`src/rtl/alu_seq_if.sv`:
```
// Handshake and operand/result bundle for alu_seq.
// The master drives operands and out_ready; the slave (the ALU) returns the result and flags.
interface alu_seq_if #(
  parameter int WIDTH = 8
);
  logic             in_valid;
  logic             in_ready;
  logic [WIDTH-1:0] A;
  logic [WIDTH-1:0] B;
  logic [2:0]       control;
  logic             out_valid;
  logic             out_ready;
  logic [WIDTH-1:0] result;
  logic [WIDTH-1:0] result_hi;
  logic             zero;
  logic             carry;
  logic             overflow;
  logic             negative;

  modport master (
    output in_valid, A, B, control, out_ready,
    input  in_ready, out_valid, result, result_hi, zero, carry, overflow, negative
  );

  modport slave (
    input  in_valid, A, B, control, out_ready,
    output in_ready, out_valid, result, result_hi, zero, carry, overflow, negative
  );
endinterface

```
`src/rtl/alu_seq.sv`:
```
// Registered ALU with valid/ready handshake, flags and a WIDTH-cycle shift-add multiply.
// Define ALU_SAT_EN to saturate ADD/SUB on signed overflow instead of wrapping.
module alu_seq #(
  parameter int WIDTH = 8
) (
  input logic      clk,
  input logic      rst_n,
  alu_seq_if.slave bus
);
  localparam int SHW = $clog2(WIDTH);

  typedef enum logic [1:0] {IDLE, BUSY, DONE} state_e;
  typedef enum logic [2:0] {
    OP_ADD, OP_SUB, OP_AND, OP_OR, OP_XOR, OP_SHL, OP_SHR, OP_MUL
  } op_e;

  state_e               state_q, state_d;
  logic [2*WIDTH-1:0]   p_q, p_d;
  logic [WIDTH-1:0]     mcand_q, mcand_d;
  logic [SHW-1:0]       cnt_q, cnt_d;
  logic [WIDTH-1:0]     res_q, res_d, hi_q, hi_d;
  logic                 zero_q, zero_d, carry_q, carry_d;
  logic                 ovf_q, ovf_d, neg_q, neg_d;

  logic [WIDTH:0]       sum_w, diff_w, shl_w, shr_w, mul_sum;
  logic [SHW-1:0]       shamt;
  logic [WIDTH-1:0]     alu_res;
  logic                 alu_c, alu_v;
  logic [2*WIDTH-1:0]   p_step;

  // Single-cycle ops evaluate straight from the bus and are captured on the accept edge.
  always_comb begin
    // NOTE: every always_comb output gets a default first so no path leaves it unassigned (no latch).
    shamt   = bus.B[SHW-1:0];
    sum_w   = {1'b0, bus.A} + {1'b0, bus.B};
    diff_w  = {1'b0, bus.A} - {1'b0, bus.B};
    shl_w   = {1'b0, bus.A} << shamt;
    shr_w   = {bus.A, 1'b0} >> shamt;
    alu_res = '0;
    alu_c   = 1'b0;
    alu_v   = 1'b0;
    case (op_e'(bus.control))
      OP_ADD: begin
        alu_res = sum_w[WIDTH-1:0];
        alu_c   = sum_w[WIDTH];
        alu_v   = (bus.A[WIDTH-1] == bus.B[WIDTH-1]) && (sum_w[WIDTH-1] != bus.A[WIDTH-1]);
      end
      OP_SUB: begin
        alu_res = diff_w[WIDTH-1:0];
        alu_c   = diff_w[WIDTH];
        alu_v   = (bus.A[WIDTH-1] != bus.B[WIDTH-1]) && (diff_w[WIDTH-1] != bus.A[WIDTH-1]);
      end
      OP_AND:  alu_res = bus.A & bus.B;
      OP_OR:   alu_res = bus.A | bus.B;
      OP_XOR:  alu_res = bus.A ^ bus.B;
      OP_SHL: begin
        alu_res = shl_w[WIDTH-1:0];
        alu_c   = shl_w[WIDTH];
      end
      OP_SHR: begin
        alu_res = shr_w[WIDTH:1];
        alu_c   = shr_w[0];
      end
      default: ;
    endcase
`ifdef ALU_SAT_EN
    // Overflow direction always follows the sign of A for both ADD and SUB.
    if (alu_v) alu_res = bus.A[WIDTH-1] ? {1'b1, {(WIDTH-1){1'b0}}} : {1'b0, {(WIDTH-1){1'b1}}};
`endif
  end

  // One multiplier bit per step: low half of p holds the remaining multiplier bits.
  always_comb begin
    mul_sum = {1'b0, p_q[2*WIDTH-1:WIDTH]} + (p_q[0] ? {1'b0, mcand_q} : '0);
    p_step  = {mul_sum, p_q[WIDTH-1:1]};
  end

  always_comb begin
    state_d = state_q;
    p_d     = p_q;
    mcand_d = mcand_q;
    cnt_d   = cnt_q;
    res_d   = res_q;
    hi_d    = hi_q;
    zero_d  = zero_q;
    carry_d = carry_q;
    ovf_d   = ovf_q;
    neg_d   = neg_q;
    case (state_q)
      IDLE: begin
        if (bus.in_valid) begin
          if (op_e'(bus.control) == OP_MUL) begin
            p_d     = {{WIDTH{1'b0}}, bus.B};
            mcand_d = bus.A;
            cnt_d   = '0;
            state_d = BUSY;
          end else begin
            res_d   = alu_res;
            hi_d    = '0;
            zero_d  = (alu_res == '0);
            carry_d = alu_c;
            ovf_d   = alu_v;
            neg_d   = alu_res[WIDTH-1];
            state_d = DONE;
          end
        end
      end
      BUSY: begin
        p_d   = p_step;
        cnt_d = cnt_q + 1'b1;
        if (cnt_q == SHW'(WIDTH - 1)) begin
          res_d   = p_step[WIDTH-1:0];
          hi_d    = p_step[2*WIDTH-1:WIDTH];
          zero_d  = (p_step == '0);
          carry_d = |p_step[2*WIDTH-1:WIDTH];
          ovf_d   = 1'b0;
          neg_d   = p_step[2*WIDTH-1];
          state_d = DONE;
        end
      end
      DONE:    if (bus.out_ready) state_d = IDLE;
      default: state_d = IDLE;
    endcase
  end

  always_ff @(posedge clk or negedge rst_n) begin
    // NOTE: sequential state uses non-blocking assignments so every flop samples pre-edge values.
    if (!rst_n) begin
      state_q <= IDLE;
      p_q     <= '0;
      mcand_q <= '0;
      cnt_q   <= '0;
      res_q   <= '0;
      hi_q    <= '0;
      zero_q  <= 1'b0;
      carry_q <= 1'b0;
      ovf_q   <= 1'b0;
      neg_q   <= 1'b0;
    end else begin
      state_q <= state_d;
      p_q     <= p_d;
      mcand_q <= mcand_d;
      cnt_q   <= cnt_d;
      res_q   <= res_d;
      hi_q    <= hi_d;
      zero_q  <= zero_d;
      carry_q <= carry_d;
      ovf_q   <= ovf_d;
      neg_q   <= neg_d;
    end
  end

  // in_ready is held low while reset is asserted so every output reads 0 in reset.
  assign bus.in_ready  = rst_n && (state_q == IDLE);
  assign bus.out_valid = (state_q == DONE);
  assign bus.result    = res_q;
  assign bus.result_hi = hi_q;
  assign bus.zero      = zero_q;
  assign bus.carry     = carry_q;
  assign bus.overflow  = ovf_q;
  assign bus.negative  = neg_q;
endmodule

```
`src/flat_wrapper.sv`:
```
// flat-port wrapper written by rule: the top's interface ports become plain ports
module alu_seq_flat 
#(
  parameter int WIDTH = 8
)
  (clk, rst_n, bus_in_valid, bus_A, bus_B, bus_control, bus_out_ready, bus_in_ready, bus_out_valid, bus_result, bus_result_hi, bus_zero, bus_carry, bus_overflow, bus_negative);
  alu_seq_if #(.WIDTH(WIDTH)) bus_i ();
  input logic clk;
  input logic rst_n;
  input wire logic [$bits(bus_i.in_valid)-1:0] bus_in_valid;
  input wire logic [$bits(bus_i.A)-1:0] bus_A;
  input wire logic [$bits(bus_i.B)-1:0] bus_B;
  input wire logic [$bits(bus_i.control)-1:0] bus_control;
  input wire logic [$bits(bus_i.out_ready)-1:0] bus_out_ready;
  output wire logic [$bits(bus_i.in_ready)-1:0] bus_in_ready;
  output wire logic [$bits(bus_i.out_valid)-1:0] bus_out_valid;
  output wire logic [$bits(bus_i.result)-1:0] bus_result;
  output wire logic [$bits(bus_i.result_hi)-1:0] bus_result_hi;
  output wire logic [$bits(bus_i.zero)-1:0] bus_zero;
  output wire logic [$bits(bus_i.carry)-1:0] bus_carry;
  output wire logic [$bits(bus_i.overflow)-1:0] bus_overflow;
  output wire logic [$bits(bus_i.negative)-1:0] bus_negative;
  assign bus_i.in_valid = bus_in_valid;
  assign bus_i.A = bus_A;
  assign bus_i.B = bus_B;
  assign bus_i.control = bus_control;
  assign bus_i.out_ready = bus_out_ready;
  assign bus_in_ready = bus_i.in_ready;
  assign bus_out_valid = bus_i.out_valid;
  assign bus_result = bus_i.result;
  assign bus_result_hi = bus_i.result_hi;
  assign bus_zero = bus_i.zero;
  assign bus_carry = bus_i.carry;
  assign bus_overflow = bus_i.overflow;
  assign bus_negative = bus_i.negative;
  alu_seq #(.WIDTH(WIDTH)) u_core (.clk(clk), .rst_n(rst_n), .bus(bus_i));
endmodule
```
`config.mk`:
```
export PLATFORM = asap7
export DESIGN_NAME = alu_seq_flat
export DESIGN_NICKNAME = d
export VERILOG_FILES = /design/src/rtl/alu_seq_if.sv /design/src/rtl/alu_seq.sv /design/src/flat_wrapper.sv
export SDC_FILE = /design/constraint.sdc
export NUM_CORES = 1
export LEC_CHECK = 0
export ABC_AREA = 1
export BUFFER_PORTS_ARGS = -buffer_cell BUFx3_ASAP7_75t_R
export CAP_MARGIN = 15
export CELL_PAD_IN_SITES_DETAIL_PLACEMENT = 0
export CELL_PAD_IN_SITES_GLOBAL_PLACEMENT = 1
export CORE_AREA = 1 1 11 18.6
export CORNER = TC
export DETAILED_ROUTE_END_ITERATION = 8
export DIE_AREA = 0 0 12 19.6
export GPL_TIMING_DRIVEN = 1
export PLACE_DENSITY = 0.81
export SYNTH_ARGS = -nofsm -noshare
export SYNTH_HDL_FRONTEND = slang
export SYNTH_SLANG_ARGS = --single-unit
```
`constraint.sdc`:
```
# times in ps, capacitances in fF
create_clock -name clk -period 380 [get_ports clk]
set_input_delay 38 -clock clk [delete_from_list [all_inputs] [get_ports clk]]
set_output_delay 38 -clock clk [all_outputs]
set_load 5 [all_outputs]
```
`asap7_excerpts/config.mk`:
```
# Excerpt of asap7/config.mk
# A value set with ?= is a default, which the design's own settings replace.
export DONT_USE_CELLS          = *x1p*_ASAP7* *xp*_ASAP7*
export DONT_USE_CELLS          += SDF* ICG*
export PLACE_DENSITY ?= 0.60
export MIN_ROUTING_LAYER       ?= M2
export MIN_CLK_ROUTING_LAYER   ?= M4
export MAX_ROUTING_LAYER       ?= M7
```
`asap7_excerpts/tech.lef`:
```
# Excerpt of asap7/lef/asap7_tech_1x_201209.lef
LAYER M2
  TYPE ROUTING ;
  DIRECTION HORIZONTAL ;
  WIDTH 0.018 ;
  PITCH 0.045 0.036 ;
END M2
LAYER M3
  TYPE ROUTING ;
  DIRECTION VERTICAL ;
  PITCH 0.036 ;
  WIDTH 0.018 ;
END M3
LAYER M4
  TYPE ROUTING ;
  DIRECTION HORIZONTAL ;
  PITCH 0.048 ;
  WIDTH 0.024 ;
END M4
LAYER M5
  TYPE ROUTING ;
  DIRECTION VERTICAL ;
  PITCH 0.048 ;
  WIDTH 0.024 ;
END M5
LAYER M6
  TYPE ROUTING ;
  DIRECTION HORIZONTAL ;
  PITCH 0.064 ;
  WIDTH 0.032 ;
END M6
LAYER M7
  TYPE ROUTING ;
  DIRECTION VERTICAL ;
  PITCH 0.064 ;
  WIDTH 0.032 ;
  TYPE ROUTING ;
  DIRECTION VERTICAL ;
END M7
# Excerpt of asap7/lef/asap7sc7p5t_28_R_1x_220121a.lef
SITE asap7sc7p5t
  CLASS CORE ;
  SIZE 0.054 BY 0.270 ;
END asap7sc7p5t
```
`asap7_excerpts/setRC.tcl`:
```
# Excerpt of asap7/setRC.tcl
# kohm/um and fF/um, for estimates until the routed wires are extracted.
set_layer_rc -layer M2 -resistance 4.62311E-02 -capacitance 1.84542E-01
set_layer_rc -layer M3 -resistance 3.63251E-02 -capacitance 1.53955E-01
set_layer_rc -layer M4 -resistance 2.03083E-02 -capacitance 1.89434E-01
set_layer_rc -layer M5 -resistance 1.93005E-02 -capacitance 1.71593E-01
set_layer_rc -layer M6 -resistance 1.18619E-02 -capacitance 1.76146E-01
set_layer_rc -layer M7 -resistance 1.25311E-02 -capacitance 1.47030E-01
set_wire_rc -signal -resistance 3.23151E-02 -capacitance 1.73323E-01
set_wire_rc -clock -resistance 5.13971E-02 -capacitance 1.44549E-01
```
`asap7_excerpts/cells.lib`:
```
/* Parts of the Liberty data used for synthesis and timing (excerpt, values as in the source). It
   holds, for a selection of cell families, the type with the most total area after synthesis (run
   1). Some cells of the worst setup path after layout (run 1) are included. Some of that path's
   arcs have their delay table, with only the index points near the path's slews and loads. Of an
   arc's conditions, only those that set its delay on the path are kept. Units and nominal
   conditions, the same in each file, are given once. Everything else is left out. */
/* asap7/lib/NLDM/asap7sc7p5t_AO_RVT_TT_nldm_211120.lib.gz */
library (asap7sc7p5t_AO_RVT_TT_nldm_211120) {
  delay_model : table_lookup;
  capacitive_load_unit (1,ff);
  leakage_power_unit : "1pW";
  time_unit : "1ps";
  voltage_unit : "1V";
  nom_temperature : 25;
  nom_voltage : 0.7;
  operating_conditions (PVT_0P7V_25C) {
    process : 1;
    temperature : 25;
    voltage : 0.7;
  }
  lu_table_template (delay_template_7x7_x1) {
    variable_1 : input_net_transition;
    variable_2 : total_output_net_capacitance;
  }
  cell (AOI211x1_ASAP7_75t_R) {
    area : 0.17496;
    pin (Y) {
      direction : output;
      function : "(!A1 * !B * !C) + (!A2 * !B * !C)";
      max_capacitance : 46.08;
      timing () {
        related_pin : "B";
        timing_sense : negative_unate;
        timing_type : combinational;
        when : "(!A1 * A2 * !C)";
        cell_fall (delay_template_7x7_x1) {
          index_1 ("5, 10, 20");
          index_2 ("2.88, 5.76, 11.52");
          values ( \
            "15.3686, 24.8158, 43.5031", \
            "17.1378, 26.5385, 45.2443", \
            "20.6216, 30.0194, 48.8013" \
          );
        }
      }
    }
    pin (A1) {
      direction : input;
      capacitance : 0.821352;
      rise_capacitance : 0.813361;
      fall_capacitance : 0.821352;
    }
    pin (A2) {
      direction : input;
      capacitance : 0.905058;
      rise_capacitance : 0.889274;
      fall_capacitance : 0.905058;
    }
    pin (B) {
      direction : input;
      capacitance : 0.880672;
      rise_capacitance : 0.866963;
      fall_capacitance : 0.880672;
    }
    pin (C) {
      direction : input;
      capacitance : 0.96419;
      rise_capacitance : 0.96419;
      fall_capacitance : 0.96351;
    }
  }
  cell (AOI21x1_ASAP7_75t_R) {
    area : 0.11664;
    leakage_power () {
      value : 126.959;
    }
    pin (Y) {
      direction : output;
      function : "(!A1 * !B) + (!A2 * !B)";
      max_capacitance : 23.04;
    }
    pin (A1) {
      direction : input;
      capacitance : 1.11252;
      rise_capacitance : 1.09883;
      fall_capacitance : 1.11252;
    }
    pin (A2) {
      direction : input;
      capacitance : 0.963289;
      rise_capacitance : 0.963289;
      fall_capacitance : 0.962465;
    }
    pin (B) {
      direction : input;
      capacitance : 1.13437;
      rise_capacitance : 1.13437;
      fall_capacitance : 1.1324;
    }
  }
}
/* asap7/lib/NLDM/asap7sc7p5t_INVBUF_RVT_TT_nldm_220122.lib.gz */
library (asap7sc7p5t_INVBUF_RVT_TT_nldm_211120) {
  lu_table_template (delay_template_7x7_x1) {
    variable_1 : input_net_transition;
    variable_2 : total_output_net_capacitance;
  }
  cell (BUFx6f_ASAP7_75t_R) {
    area : 0.1458;
    pin (Y) {
      direction : output;
      function : "A";
      max_capacitance : 184.32;
      timing () {
        related_pin : "A";
        timing_sense : positive_unate;
        timing_type : combinational;
        cell_fall (delay_template_7x7_x1) {
          index_1 ("20, 40");
          index_2 ("5.76, 11.52");
          values ( \
            "23.4789, 27.2467", \
            "29.6023, 33.501" \
          );
        }
      }
    }
    pin (A) {
      direction : input;
      capacitance : 1.20287;
      rise_capacitance : 1.20169;
      fall_capacitance : 1.20287;
    }
  }
}
/* asap7/lib/NLDM/asap7sc7p5t_SEQ_RVT_TT_nldm_220123.lib */
library (asap7sc7p5t_SEQ_RVT_TT_nldm_220123) {
  cell (DFFASRHQNx1_ASAP7_75t_R) {
    area : 0.37908;
    leakage_power () {
      value : 288.555;
    }
    pin (QN) {
      direction : output;
      function : "IQN";
      max_capacitance : 46.08;
    }
    pin (CLK) {
      direction : input;
      capacitance : 0.462899;
      rise_capacitance : 0.462899;
      fall_capacitance : 0.461096;
    }
    pin (D) {
      direction : input;
      capacitance : 0.561679;
      rise_capacitance : 0.561679;
      fall_capacitance : 0.558755;
    }
    pin (RESETN) {
      direction : input;
      capacitance : 0.73979;
      rise_capacitance : 0.73979;
      fall_capacitance : 0.737324;
    }
    pin (SETN) {
      direction : input;
      capacitance : 1.07945;
      rise_capacitance : 1.07724;
      fall_capacitance : 1.07945;
    }
    ff (IQN,IQNN) {
      clear : "!SETN";
      clocked_on : "CLK";
      next_state : "!D";
      preset : "!RESETN";
    }
  }
}
/* asap7/lib/NLDM/asap7sc7p5t_SIMPLE_RVT_TT_nldm_211120.lib.gz */
library (asap7sc7p5t_SIMPLE_RVT_TT_nldm_211120) {
  lu_table_template (delay_template_7x7_x1) {
    variable_1 : input_net_transition;
    variable_2 : total_output_net_capacitance;
  }
  cell (FAx1_ASAP7_75t_R) {
    area : 0.20412;
    pin (CON) {
      direction : output;
      function : "(!A * !B) + (!A * !CI) + (!B * !CI)";
      max_capacitance : 46.08;
      timing () {
        related_pin : "B";
        timing_sense : negative_unate;
        timing_type : combinational;
        when : "(!A * CI)";
        cell_rise (delay_template_7x7_x1) {
          index_1 ("10, 20, 40");
          index_2 ("1.44, 2.88, 5.76");
          values ( \
            "27.8644, 39.2851, 61.7625", \
            "31.0582, 42.4856, 65.0766", \
            "37.3889, 48.8179, 71.462" \
          );
        }
      }
    }
    pin (SN) {
      direction : output;
      function : "(A * B * !CI) + (A * !B * CI) + (!A * B * CI) + (!A * !B * !CI)";
      max_capacitance : 46.08;
    }
    pin (A) {
      direction : input;
      capacitance : 1.82696;
      rise_capacitance : 1.82329;
      fall_capacitance : 1.82696;
    }
    pin (B) {
      direction : input;
      capacitance : 1.99671;
      rise_capacitance : 1.99586;
      fall_capacitance : 1.99671;
    }
    pin (CI) {
      direction : input;
      capacitance : 1.49446;
      rise_capacitance : 1.4923;
      fall_capacitance : 1.49446;
    }
  }
  cell (NAND2x1_ASAP7_75t_R) {
    area : 0.08748;
    leakage_power () {
      value : 91.2355;
    }
    pin (Y) {
      direction : output;
      function : "(!A) + (!B)";
      max_capacitance : 46.08;
      timing () {
        related_pin : "B";
        timing_sense : negative_unate;
        timing_type : combinational;
        cell_rise (delay_template_7x7_x1) {
          index_1 ("10, 20");
          index_2 ("0.72, 1.44");
          values ( \
            "10.162, 13.1686", \
            "13.3084, 16.7799" \
          );
        }
      }
    }
    pin (A) {
      direction : input;
      capacitance : 0.990183;
      rise_capacitance : 0.990183;
      fall_capacitance : 0.953971;
    }
    pin (B) {
      direction : input;
      capacitance : 0.990331;
      rise_capacitance : 0.988843;
      fall_capacitance : 0.990331;
    }
  }
  cell (NOR2x1_ASAP7_75t_R) {
    area : 0.08748;
    leakage_power () {
      value : 82.0628;
    }
    pin (Y) {
      direction : output;
      function : "(!A * !B)";
      max_capacitance : 46.08;
    }
    pin (A) {
      direction : input;
      capacitance : 1.00136;
      rise_capacitance : 0.963743;
      fall_capacitance : 1.00136;
    }
    pin (B) {
      direction : input;
      capacitance : 1.01718;
      rise_capacitance : 1.01718;
      fall_capacitance : 1.01471;
    }
  }
  cell (NOR2x2_ASAP7_75t_R) {
    area : 0.1458;
    pin (Y) {
      direction : output;
      function : "(!A * !B)";
      max_capacitance : 92.16;
      timing () {
        related_pin : "A";
        timing_sense : negative_unate;
        timing_type : combinational;
        cell_rise (delay_template_7x7_x1) {
          index_1 ("10, 20");
          index_2 ("2.88, 5.76");
          values ( \
            "13.8412, 19.5567", \
            "16.5588, 22.3175" \
          );
        }
      }
    }
    pin (A) {
      direction : input;
      capacitance : 1.93079;
      rise_capacitance : 1.86264;
      fall_capacitance : 1.93079;
    }
    pin (B) {
      direction : input;
      capacitance : 2.05083;
      rise_capacitance : 2.05083;
      fall_capacitance : 2.04352;
    }
  }
  cell (XNOR2x2_ASAP7_75t_R) {
    area : 0.16038;
    pin (Y) {
      direction : output;
      function : "(A * B) + (!A * !B)";
      max_capacitance : 92.16;
      timing () {
        related_pin : "B";
        timing_sense : negative_unate;
        timing_type : combinational;
        when : "!A";
        cell_fall (delay_template_7x7_x1) {
          index_1 ("20, 40");
          index_2 ("2.88, 5.76, 11.52");
          values ( \
            "41.883, 47.8217, 58.1077", \
            "45.8018, 51.7357, 62.0223" \
          );
        }
      }
    }
    pin (A) {
      direction : input;
      capacitance : 0.972655;
      rise_capacitance : 0.968393;
      fall_capacitance : 0.972655;
    }
    pin (B) {
      direction : input;
      capacitance : 0.940348;
      rise_capacitance : 0.940348;
      fall_capacitance : 0.83577;
    }
  }
}
```
# After elaboration in Yosys (flattened, before gate mapping)
# Index checks and enable logic that the tools add are counted.
# totals
elab_cells,90
output_inout_bits,22
inputBits,23
register_bits,49
# classes
n_reduce_logical,13
bitwise_logic,3
n_eq_ne,19
shift,2
muxes,39
add_sub_neg,4
# ops
cell,count
8-bit two-way mux,7
8-bit one-hot mux with 7 select lines,1
16-bit two-way mux,2
16-bit one-hot mux with 2 select lines,1
8-bit one-hot mux with 2 select lines,2
16-bit logical NOT,1
"3-bit equality test, second input constant",5
1-bit two-way mux,12
1-bit one-hot mux with 2 select lines,5
8-bit by 8-bit adder with 9-bit output,1
8-bit by 9-bit adder with 9-bit output,1
3-bit AND reduction,3
8-bit by 3-bit left shift with 9-bit output,1
9-bit by 3-bit >> shifter with 9-bit output,1
8-bit by 8-bit subtractor with 9-bit output,1
8-bit AND,1
8-bit logical NOT,1
2-bit two-way mux,4
8-bit OR,1
8-bit OR reduction,1
8-bit bitwise XOR,1
"3-bit by 2-bit equality test with 1-bit output, second input constant",2
3-bit two-way mux,2
"2-bit != test, second input constant",3
other kinds (15),20

# Depth between registers and ports, before layout
# Gate-level depths: netlist (run 1).
# depth
ltp_word,7
ltp_mapped,17
mapped_depth_nobuf,16

# Worst setup path after synthesis (run 1)
# No wires, ideal clock.
# synth_path
path_type,input to register
from,input bus_A[0]
to,"register u_core.res_q[7], in the netlist u_core.bus.result[7]"
arrival_time_ps,342.6
required_ps,352.4
path_buffers,1
setup_slack_ps,9.8
setup_ps,27.6
stages,14
cell_sequence,BUFx3 NAND2x2 INVx1 FAx1 INVx1 FAx1 INVx1 AOI21x1 NOR2x1 AO21x2 XOR2x1 OAI21x1 NOR2x2 AOI221x1
# synth_between
elab_chain_cells,5
word_cells_on_any_way,8
classes_between,2 x add/sub; 2 x shift; 4 x mux
# synth_lines
element,line,source
start: declaration,flat_wrapper.sv:11,input wire logic [$bits(bus_i.A)-1:0] bus_A;
8-bit by 8-bit subtractor with 9-bit output (tied with other cells),alu_seq.sv:36,"diff_w = {1'b0, bus.A} - {1'b0, bus.B};"
8-bit one-hot mux with 7 select lines *,alu_seq.sv:42,case (op_e'(bus.control))
8-bit two-way mux *,alu_seq.sv:92,if (op_e'(bus.control) == OP_MUL) begin
8-bit two-way mux *,alu_seq.sv:91,if (bus.in_valid) begin
8-bit one-hot mux with 2 select lines *,alu_seq.sv:89,case (state_q)
end signal: assignment,alu_seq.sv:144,res_q <= res_d;
end: declaration,alu_seq.sv:21,"logic [WIDTH-1:0] res_q, res_d, hi_q, hi_d;"
# Every way passes the cells marked *; elsewhere a longest branch is shown, timed or not. The select of a mux whose other input is x is not followed.
# A chain may end at the register's enable or synchronous reset.

# Worst setup path in the final report (run 1)
# layout_path
from,register u_core.p_q[0]
to,"register u_core.carry_q, in the netlist u_core.bus.carry"
# layout_between
elab_chain_cells,5
# layout_lines
element,line,source
start: declaration,alu_seq.sv:18,"logic [2*WIDTH-1:0] p_q, p_d;"
start signal: assignment,alu_seq.sv:141,p_q <= p_d;
8-bit two-way mux,alu_seq.sv:74,"mul_sum = {1'b0, p_q[2*WIDTH-1:WIDTH]} + (p_q[0] ? {1'b0, mcand_q} : '0);"
8-bit by 9-bit adder with 9-bit output,alu_seq.sv:74,
8-bit OR reduction,alu_seq.sv:115,carry_d = |p_step[2*WIDTH-1:WIDTH];
1-bit two-way mux,alu_seq.sv:111,if (cnt_q == SHW'(WIDTH - 1)) begin
1-bit one-hot mux with 2 select lines,alu_seq.sv:89,
end signal: assignment,alu_seq.sv:147,carry_q <= carry_d;
end: declaration,alu_seq.sv:22,"logic zero_q, zero_d, carry_q, carry_d;"
# No other way between the ends. The select of a mux whose other input is x is not followed.

# Use of the excerpt's cells after synthesis (run 1)
# synth_cells_by_type
cell_type,count,area_um2
DFFASRHQNx1,49,18.575
NOR2x1,83,7.261
NAND2x1,79,6.911
AOI21x1,48,5.599
BUFx6f,10,1.458
NOR2x2,8,1.166
FAx1,4,0.816
XNOR2x2,5,0.802
AOI211x1,3,0.525
types not in the excerpt (37),344,32.003
total,633,75.116

# Worst setup path after layout (run 1), arc by arc
# Extracted parasitics: loads include the wires, and delays are computed at the effective capacitance, not at the whole load.
# layout_path_start
path_type,register to register
launch_clk_at_ps,58.6
# layout_arcs
cell_type,arc,edges,wire_delay_in_ps,input_transition_ps,load_cap_fF,arc_delay_ps,t_out_ps
DFFASRHQNx1,CLK to QN,rise to fall,0.0,28.3,1.28,64.2,122.9
BUFx6f,A to Y,fall to fall,0.1,26.1,6.44,25.2,148.1
NOR2x2,A to Y,fall to rise,1.5,14.0,3.21,15.4,165.1
NAND2x2,B to Y,rise to fall,0.3,26.6,4.02,16.3,181.6
FAx1,B to CON,fall to rise,0.7,20.8,2.67,41.0,223.4
NAND3x1,B to Y,rise to fall,0.1,67.5,1.91,22.1,245.6
AOI21x1,A2 to Y,fall to rise,0.1,25.2,2.35,21.9,267.6
XNOR2x2,B to Y,rise to fall,0.3,29.1,4.76,47.4,315.2
NAND2x1,A to Y,fall to rise,0.2,24.3,0.96,18.0,333.4
AOI211x1,B to Y,rise to fall,0.0,18.3,3.19,20.7,354.1
AO21x1,A1 to Y,fall to fall,0.9,53.3,1.95,37.3,392.4
NAND2x1,B to Y,fall to rise,0.4,19.3,0.66,12.8,405.6
# layout_capture
arrival_time_ps,405.6
required_ps,421.8
setup_slack_ps,16.1

==> run_results.csv, run 1 <==
group,metric,value,unit
run_status,status,"finished, final reports clean",
yosys,syn-cell-area,75.1,um^2
yosys,syn_area_per_cell,0.119,um^2
timing,fin_crit_sh,95.8,%
worst_setup_path,cp_common_cell,"NAND2x1",
floorplanning,rows,64,
floorplanning,dieArea,235,um^2
yosys,synth_top_area_cell,"DFFASRHQNx1",
worst_setup_path,cp-start-kind,"flop",
routing,antenna_left,0,
cts,numCtsBuffers,5,
global_routing,grt_first_pass_wirelength,2760,um
routing,drc,0,
floorplanning,core,172,um^2
pwr,power_density,10900,nW/um^2
global_routing,gr-total-overflow,0,
yosys,synth.distinct_cells,46,
place,dp_cells,842,
yosys,ys_top_cells_by_area,"DFFASRHQNx1, NOR2x1, NAND2x1, AOI21x1, OAI21x1",
timing,holdWs,7.17,ps
pwr,peakVddDrop,3.75,mV
cts,clockBufferDepth,2,
timing,rsz0062_at_grt,"false",
worst_setup_path,worst_setup_path_end_kind,"flop",
yosys,ys_async_sr_fraction,100,%
final_layout,instances_no_fill,852,
worst_setup_path,cpMaxStageDelayCell,"DFFASRHQNx1",
timing,final_hold_viol_count,0,
cts,clkSinkCount,49,
timing,finalSetupViolCount,0,
final_layout,finalNetCount,750,
floorplanning,start_util,43.7,%
worst_setup_path,critical_path_peak_fanout,6,
yosys,netlist_instances,633,
timing,skew,5.10,ps
worst_setup_path,crit_type,"reg -> reg",
timing,fin_tns_setup,0,ps
timing,finalMaxSlewViolations,0,
timing,max_slew_margin,47.7,%
final_layout,drive_above_1_share,21.8,%
worst_setup_path,crit_chain,"BUFx6f > NOR2x2 > NAND2x2 > FAx1 > NAND3x1 > AOI21x1 > XNOR2x2 > NAND2x1 > AOI211x1 > AO21x1 > NAND2x1",
routing,vias_per_cell,6.51,
routing,drtPass1Iterations,4,
run,maxCapViolations,0,
worst_setup_path,slowest_delay,64,ps
timing,post-route-min-period,364,ps
final_layout,syn2layout_area_growth,12.3,%
cts,cts.reportedPaths.clkPinSlew,28,ps
routing,vias,5543,
place,numPortBuffers,44,
final_layout,antenna_cells,0,
place,gp_congestion,0.570,
cts,cts_root_buf,"BUFx4",
cts,cts_tree,"built",
floorplanning,ios,45,
global_routing,grt_pass1_vias,5369,
worst_hold_path,holdCritPathClass,"in -> async",
yosys,yosysSeqAreaShare,24.7,%
yosys,synth_top_cell_area_share,24.7,%
timing,max_freq,2.75,GHz
pwr,p_leak,59.1,nW
routing,wl,1740,um
routing,wl_per_cell,2.04,um
cts,insertion_delay,60,ps
yosys,ys_warn_count,1,
place,hpwl,1490,um
worst_setup_path,cp.arrival,406,ps
global_routing,globalRouteTotalUtil,9.15,%
floorplanning,die_h,19.6,um
final_layout,fillers,968,
routing,drtIter0Drc,111,
cts,htreeDepth,2,
global_routing,grt_max_degree,50,
cts,post_cts_resized,0,
yosys,ys.flop_type,"DFFASRHQNx1",
worst_setup_path,required,422,ps
yosys,ys_seq_elements,49,
floorplanning,die_w,12,um
timing,worst_pin_slew,167,ps
[state kept, by name (all words and copies together), names as in the netlist]
signal                count
u_core.cnt_q              3
u_core.bus.zero           1
u_core.bus.carry          1
u_core.mcand_q            8
u_core.bus.negative       1
u_core.p_q               16
u_core.bus.overflow       1
u_core.state_q            2
u_core.bus.result_hi      8
u_core.bus.result         8
[placed cells by master (no fill, tap or decap), types with 2 or more instances in the layout]
master	instances
INVx1	94
NOR2x1	83
NAND2x1	79
BUFx3	62
DFFASRHQNx1	49
TIEHIx1	49
AOI21x1	48
OAI21x1	42
AO21x1	35
AND3x1	19
AND2x2	19
NAND3x1	11
INVx2	10
OA21x2	10
AO32x1	9
AO221x1	9
NOR2x2	8
NAND2x2	7
OAI22x1	7
XOR2x2	7
NOR3x1	7
INVx3	5
XNOR2x2	5
OR3x1	5
AOI22x1	5
BUFx4	5
AO21x2	4
FAx1	4
AOI211x1	3
AND3x4	2
AO22x1	2
OR2x2	2
AND4x1	2
OA211x2	2
BUFx2	2
BUFx10	2
[critical path, delay by kind of cell, from the launching register on]
| kind | cells | cell delay, ps |
|---|---|---|
| and+or+nand+nor | 5 | 85 |
| AOI/OAI and AO/OA | 3 | 80 |
| DFF | 1 | 64 |
| xor gates and xnor gates | 1 | 47 |
| adders and majority gates | 1 | 41 |
| buffers and inverters | 1 | 25 |
[where the power goes]
part	total, W	switching, W	internal (W)
clock network	0.0000975	0.0000490	0.0000485
logic	0.000567	0.000352	0.000215
registers	0.000257	0.0000386	0.000218
[per-stage QoR]
stage	setup slack [ps]	util [%]	instance area, um^2	power (W)
2_1_floorplan	9.84	-	77.2	0.000727
3_3_place_gp	12.0	48.4	83.1	0.000820
3_5_place_dp	7.84	48.4	83.1	0.000825
4_1_cts	7.67	49.0	84.2	0.000919
5_1_grt	6.08	49.1	84.3	0.000955
6_report	16.1	49.1	84.3	0.000921
[Yosys cell counts (8+ instances only)]
master	instances
INVx1	94
NOR2x1	83
NAND2x1	79
DFFASRHQNx1	49
AOI21x1	48
OAI21x1	42
AO21x1	35
AND2x2	19
AND3x1	19
NAND3x1	11
BUFx6f	10
INVx2	10
OA21x2	10
AO221x1	9
AO32x1	9
BUFx3	9
NOR2x2	8
[routing by layer]
| metal | vias to the layer above | routed length [um] | share of wire (%) | GRT usage [%] |
|---|---|---|---|---|
| M7 | - | 0 | 0 | 0 |
| M6 | 0 | 0 | 0 | 0 |
| M5 | 0 | 65 | 3.7 | 2.94 |
| M4 | 37 | 76 | 4.4 | 0.800 |
| M3 | 220 | 1070 | 62 | 23.6 |
| M2 | 3118 | 526 | 30 | 16.0 |
| M1 | 2168 | - | - | - |
[area by class of cell]
cell class	instances	area [um^2]	share of cell area, %
tie cells	49	2.14	2.54
well taps	128	3.73	4.43
multi-input cells	444	48.0	57.0
repair buffers	64	5.64	6.69
clock buffers	8	0.991	1.18
flip-flops and latches	49	18.6	22.0
inverters	110	5.21	6.17
[cells by family (layout without fill, tap and decap cells)]
| family | Yosys count | count (layout) | synth area share, % |
|---|---|---|---|
| other | 1 | 49 | 0.0582 |
| buffers and inverters | 139 | 182 | 11.3 |
| AOI/OAI and AO/OA | 178 | 178 | 27.3 |
| and+or+nand+nor | 247 | 247 | 32.4 |
| DFF | 49 | 49 | 24.7 |
| adders and majority gates | 5 | 5 | 1.26 |
| xor gates and xnor gates | 14 | 14 | 3.03 |
[path summary, 6_finish.rpt]
check                                        start                      end  slack [ps]  depth (start not counted)
setup / recovery                     u_core.p_q[0]         u_core.bus.carry          16                         11
hold / removal                               rst_n          u_core.cnt_q[1]           7                          2
setup reg to reg                     u_core.p_q[0]         u_core.bus.carry          16                         11
min in group clk                          bus_A[6]        u_core.mcand_q[6]           7                          2
hold reg to reg            u_core.bus.result_hi[3]  u_core.bus.result_hi[3]          57                          1
max in group asynchronous                    rst_n          u_core.bus.zero         323                          2
[timing repair]
action / 4_1_cts / 5_1_grt
setup endpoints to repair: 0 / 2
hold endpoints to repair: 1 / 0
hold buffers: 1 / 0
setup buffers: 0 / 1
Power figures use the tool's default switching activity.
==> run 2: changes to the inputs <==
- ABC_AREA: 1 -> not set
- CELL_PAD_IN_SITES_DETAIL_PLACEMENT: 0 -> 1
- CORE_AREA: 1 1 11 18.6 -> 1 1 10.5 17.8
- DIE_AREA: 0 0 12 19.6 -> 0 0 11.5 18.8
- PLACE_DENSITY: 0.81 -> 0.76
==> run 2 against run 1 <==
The run now ends with negative setup slack unresolved. Utilization up 3.3 points. Critical path depth unchanged. Global-route usage up 1.2 points. Final cell count down 7.5%. Count of clock-buffer cells in the layout down 1. Final area down 3.3%. Register-to-register slack worse by 49 ps. Combinational power up 23%. Total power up 17%. Worst hold slack worse by 2.1 ps. Critical endpoint is now u_core.bus.zero.
==> run_results.csv, run 2 <==
group,metric,value,unit
floorplanning,die_h,18.8,um
worst_setup_path,required,427,ps
final_layout,final_util,52.4,%
pwr,peakVddDrop,4.59,mV
yosys,ys_warn_count,1,
cts,cts.reportedPaths.clkPinSlew,29,ps
yosys,ys.flop_type,"DFFASRHQNx1",
final_layout,syn2layout_area_growth,20.2,%
pwr,power.share.clock,8.5,%
worst_setup_path,worst_r2r_path_depth,11,
global_routing,grt_pass1_vias,5609,
place,numPortBuffers,44,
timing,max_freq,2.42,GHz
worst_setup_path,timing.rr.start,"u_core.p_q[0]",
final_layout,largest-register,"u_core.p_q",
routing,vias,5749,
worst_setup_path,cpMaxStageDelayCell,"DFFASRHQNx1",
floorplanning,die_w,11.5,um
worst_setup_path,r2r_end,"u_core.bus.zero",
floorplanning,rows,61,
floorplanning,ios,45,
timing,rsz0062_at_grt,"true",
global_routing,gr-total-overflow,0,
run_status,violations,"negative setup slack",
timing,worst_pin_slew,152,ps
routing,vias_per_cell,7.30,
routing,drtPass1Iterations,4,
yosys,yosysSeqAreaShare,27.4,%
worst_setup_path,ff2ff_setup_slack,-33,ps
routing,drtIter0Drc,108,
cts,insertion_delay,60,ps
pwr,combPwrFrac,64.7,%
pwr,switching_share,42.5,%
timing,post-route-min-period,413,ps
yosys,ys_seq_elements,49,
worst_hold_path,holdCritPathClass,"in -> reg",
timing,holdWs,5.04,ps
final_layout,antenna_cells,0,
yosys,synth_top_cell_area_share,27.4,%
pwr,p_leak,60.9,nW
run_status,status,"finished, violations left",
worst_setup_path,slowest_delay,71,ps
yosys,synth.distinct_cells,39,
place,placed_area,79.2,um^2
yosys,synth_common_cells,"INVx1, DFFASRHQNx1, NAND2x1, OA211x2, BUFx2",
routing,antenna_left,0,
final_layout,fillers,1136,
floorplanning,start_util,43.6,%
worst_setup_path,critical_path_peak_fanout,4,
yosys,syn_area_per_cell,0.125,um^2
pwr,p_switching,0.000458,W
global_routing,grt_first_pass_wirelength,2830,um
cts,numCtsBuffers,5,
yosys,ys_top_cells_by_area,"DFFASRHQNx1, OA211x2, NAND2x1, AO21x1, BUFx2",
yosys,syn-cell-area,67.8,um^2
final_layout,largest_register_ffs,16,
place,gp_congestion,0.562,
worst_setup_path,crit_chain,"BUFx3 > OR2x2 > FAx1 > INVx1 > AO21x1 > AO221x1 > AO22x2 > AND3x1 > XOR2x2 > AND5x2 > OA31x2",
yosys,ys_async_sr_fraction,100,%
worst_setup_path,cp-start-kind,"flop",
timing,fin_ws,-32.9,ps
final_layout,drive_above_1_share,40.2,%
routing,wl_per_cell,2.34,um
pwr,power_density,13200,nW/um^2
yosys,netlist_instances,544,
timing,finalSetupViolCount,7,
global_routing,globalRouteTotalUtil,10.3,%
timing,finalMaxSlewViolations,0,
global_routing,grt_max_degree,50,
run,maxCapViolations,0,
worst_hold_path,worstHoldEndpoint,"u_core.mcand_q[7]",
timing,skew,4.37,ps
pwr,seq_power_share,26.8,%
timing,max_slew_margin,52.4,%
final_layout,finalNetCount,692,
worst_setup_path,cp.arrival,460,ps
pwr,internal-power,0.000620,W
final_layout,design_area,81.5,um^2
cts,clockBufferDepth,2,
final_layout,final_common_cell,"BUFx3",
floorplanning,dieArea,216,um^2
cts,cts_root_buf,"BUFx4",
yosys,synth_top_area_cell,"DFFASRHQNx1",
cts,clkSinkCount,49,
yosys,synth_most_common_cell,"INVx1",
floorplanning,core,156,um^2
timing,final_hold_viol_count,0,
worst_hold_path,worstHoldPathCells,2,
worst_setup_path,worst_setup_path_end_kind,"flop",
cts,htreeDepth,2,
worst_setup_path,crit_type,"reg -> reg",
worst_hold_path,holdCritStartpoint,"bus_A[7]",
final_layout,layout_common_cells,"BUFx3, INVx1, DFFASRHQNx1, TIEHIx1, NAND2x1",
routing,drc,0,
place,hpwl,1500,um
routing,wl,1850,um
timing,fin_crit_sh,109,%
cts,cts_tree,"built",
[run 2: worst max-delay path: cells and delay by family, from the launching register on]
| kind | cells | cell delay [ps] |
|---|---|---|
| AOI/OAI and AO/OA | 4 | 128 |
| and+or+nand+nor | 3 | 80 |
| DFF | 1 | 71 |
| buffers and inverters | 2 | 53 |
| xor gates and xnor gates | 1 | 37 |
| adders and majority gates | 1 | 30 |
[run 2: kinds of logic (layout without fill, tap and decap cells)]
group / Yosys count / count (layout) / synth area share, %
fa+ha+maj: 16 / 16 / 3.52
compound gates: 182 / 182 / 32.2
xor+xnor: 22 / 22 / 5.20
simple gates: 169 / 169 / 22.5
other cells: 1 / 49 / 0.0645
flops: 49 / 49 / 27.4
buf+inv: 105 / 179 / 9.11
[run 2: how the worst max path moves through the flow]
stage,endpoint,startpoint,depth (start not counted)
after detailed placement,u_core.bus.zero,u_core.p_q[0],10
after CTS,u_core.bus.zero,u_core.p_q[0],10
final,u_core.bus.zero,u_core.p_q[0],11
after global placement,u_core.bus.zero,u_core.p_q[0],10
after floorplan,u_core.bus.zero,u_core.p_q[0],13
after global routing,u_core.bus.zero,u_core.p_q[0],11
[run 2: area by class of cell]
| class | instances | area [um^2] | share of cell area, % |
|---|---|---|---|
| Multi-Input combinational cell | 389 | 43.5 | 53.4 |
| Clock buffer | 7 | 0.787 | 0.966 |
| Timing Repair Buffer | 114 | 10.3 | 12.6 |
| Tie cell | 49 | 2.14 | 2.63 |
| Inverter | 57 | 2.52 | 3.09 |
| Clock inverter | 1 | 0.117 | 0.143 |
| Tap cell | 122 | 3.56 | 4.36 |
| Sequential cell | 49 | 18.6 | 22.8 |
[run 2: power by group through the flow]
| stage | Sequential, W | Clock (W) | Combinational [W] |
|---|---|---|---|
| after floorplan | 0.000281 | 0 | 0.000495 |
| after global placement | 0.000291 | 0 | 0.000639 |
| after detailed placement | 0.000294 | 0 | 0.000649 |
| after CTS | 0.000290 | 0.0000913 | 0.000663 |
| after global routing | 0.000294 | 0.0000957 | 0.000726 |
| final | 0.000289 | 0.0000916 | 0.000698 |
[run 2: what timing repair did]
| item | CTS | global route |
|---|---|---|
| endpoints found under the hold margin | 1 | 0 |
| endpoints found under the setup margin | 6 | 9 |
| hold buffers | 1 | 0 |
| setup buffers | 2 | 6 |
| pin swaps | 5 | 11 |
| gates resized for setup | 2 | 8 |
[run 2: routing by layer]
layer | routed length, um | vias to the layer above | GRT usage (%) | share of wire (%)
M6 | 0 | 0 | 0 | 0
M4 | 93 | 54 | 1.08 | 5.0
M1 | - | 2148 | - | -
M3 | 1150 | 280 | 27.7 | 62
M2 | 529 | 3267 | 16.8 | 29
M7 | 0 | - | 0 | 0
M5 | 75 | 0 | 3.46 | 4.1
[run 2: through the flow]
| step | TNS, ps | cells | total power (W) | worst slack, ps |
|---|---|---|---|---|
| 3_3_place_gp | -77.1 | 771 | 0.000931 | -29.6 |
| 5_1_grt | -227 | 788 | 0.00111 | -40.8 |
| 4_1_cts | -97.0 | 782 | 0.00104 | -30.9 |
| 2_1_floorplan | -158 | 592 | 0.000777 | -56.9 |
| 3_5_place_dp | -126 | 771 | 0.000944 | -40.9 |
| 6_report | -163 | 788 | 0.00108 | -32.9 |
==> run 3: changes to the inputs <==
- CTS_BUF_LIST: not set -> BUFx4_ASAP7_75t_R
==> run 3 against run 2 <==
The flow still finishes with violations (negative setup slack). Routed wire length grew 0.27%. Flip-flop and latch count is the same. Sequential power is essentially flat. Via count shrank 0.50%.
==> run_results.csv, run 3 (same netlist as run 2, synthesis figures left out) <==
group,metric,value,unit
floorplanning,die_h,18.8,um
final_layout,final_common_cell,"BUFx3",
timing,max_freq,2.43,GHz
timing,max_slew_margin,51.3,%
routing,drc,0,
worst_setup_path,critical_path_peak_fanout,4,
cts,cts_tree,"built",
cts,cts_root_buf,"BUFx4",
timing,worst_pin_slew,156,ps
run,maxCapViolations,0,
final_layout,largest-register,"u_core.p_q",
timing,fin_ws,-31.5,ps
timing,rsz0062_at_grt,"true",
cts,clkSinkCount,49,
timing,finalMaxSlewViolations,0,
place,numPortBuffers,44,
pwr,peakVddDrop,3.87,mV
timing,fin_crit_sh,108,%
run_status,violations,"negative setup slack",
place,placed_area,79.2,um^2
place,hpwl,1500,um
final_layout,finalNetCount,692,
pwr,p_leak,60.7,nW
routing,drtIter0Drc,96,
floorplanning,start_util,43.6,%
final_layout,largest_register_ffs,16,
place,dp_cells,771,
run_status,status,"finished, violations left",
routing,dr_wl_m3,1160,um
floorplanning,rows,61,
final_layout,syn2layout_area_growth,20.0,%
global_routing,globalRouteTotalUtil,10.3,%
worst_setup_path,crit_type,"reg -> reg",
worst_setup_path,worst_setup_path_end_kind,"flop",
cts,cts.reportedPaths.clkPinSlew,29,ps
cts,clockBufferDepth,2,
cts,numCtsBuffers,5,
pwr,power_density,13200,nW/um^2
timing,final_hold_viol_count,0,
floorplanning,ios,45,
timing,finalSetupViolCount,7,
routing,antenna_left,0,
routing,routedLengthm2,532,um
timing,post-route-min-period,411,ps
global_routing,grt_first_pass_wirelength,2840,um
floorplanning,die_w,11.5,um
worst_hold_path,holdCritPathClass,"in -> reg",
routing,wl_per_cell,2.35,um
global_routing,grt_max_degree,50,
worst_setup_path,cp-start-kind,"flop",
routing,wl_m4,88,um
routing,vias,5720,
routing,drtPass1Iterations,4,
floorplanning,dieArea,216,um^2
global_routing,grt_pass1_vias,5607,
routing,wl,1850,um
timing,skew,4.40,ps
worst_setup_path,cp.arrival,459,ps
final_layout,drive_above_1_share,40.2,%
final_layout,layout_common_cells,"BUFx3, INVx1, DFFASRHQNx1, TIEHIx1, NAND2x1",
timing,holdWs,4.53,ps
place,gp_congestion,0.562,
cts,htreeDepth,2,
final_layout,antenna_cells,0,
floorplanning,core,156,um^2
final_layout,instances_no_fill,788,
final_layout,final_util,52.3,%
cts,insertion_delay,61,ps
routing,vias_per_cell,7.26,
global_routing,gr-total-overflow,0,
final_layout,design_area,81.4,um^2
worst_setup_path,required,427,ps
run 3: cell count changes in the layout (fill, tap and decap cells not counted):
cell,delta
BUFx10,-1
BUFx2,-1
BUFx4,+1
INVx2,+1
run 3: worst paths after layout:
kind                                     start                    to  slack, ps  cells after the start
setup / recovery                 u_core.p_q[0]       u_core.bus.zero        -31                     11
hold / removal                        bus_A[7]     u_core.mcand_q[7]          5                      2
setup reg to reg                 u_core.p_q[0]       u_core.bus.zero        -31                     11
hold reg to reg            u_core.bus.overflow   u_core.bus.overflow         56                      1
max in group asynchronous                rst_n      u_core.bus.carry        328                      2
min in group asynchronous                rst_n  u_core.bus.result[3]          7                      2
run 3: what timing repair did:
item / CTS / global route
setup endpoints to repair: 6 / 9
pin swaps: 5 / 11
hold endpoints to repair: 1 / 0
setup buffers: 2 / 6
resized for setup: 2 / 8
hold buffers: 1 / 0
run 3: worst max-delay path, stage by stage (launching register included):
cell and delay [ps]:
DFFASRHQNx1 70, BUFx3 27, OR2x2 26, FAx1 30, INVx1 25, AO21x1 27
AO221x1 40, AO22x2 33, AND3x1 19, XOR2x2 37, AND5x2 34, OA31x2 27
run 3: layer usage:
layer	up-vias	track usage, %	share of wire [%]
M1	2148	-	-
M2	3265	16.9	29
M3	259	27.7	63
M4	48	1.08	4.8
M5	0	3.52	3.9
M6	0	0	0
M7	-	0	0
run 3: final cells by class:
class,instances,area (um^2)
Sequential cell,49,18.6
Timing Repair Buffer,114,10.3
Fill cell,1137,74.2
Clock inverter,2,0.175
Multi-Input combinational cell,389,43.5
Tap cell,122,3.56
Tie cell,49,2.14
Clock buffer,6,0.612
Inverter,57,2.52
run 3: per-stage QoR:
stage                     TNS (ps)  setup WS [ps]  total power, W
after floorplan               -158          -56.9        0.000777
after global placement       -77.1          -29.6        0.000931
after detailed placement      -126          -40.9        0.000944
after CTS                    -96.7          -30.9         0.00104
after global routing          -226          -40.8         0.00111
final                         -155          -31.5         0.00107
run 3: report_power, final:
group          total [W]  leakage (nW)  switching [W]  internal (W)
combinational   0.000699          51.6       0.000344      0.000354
clock          0.0000834         0.921      0.0000522     0.0000312
sequential      0.000289          8.13      0.0000632      0.000226
total            0.00107          60.7       0.000460      0.000612
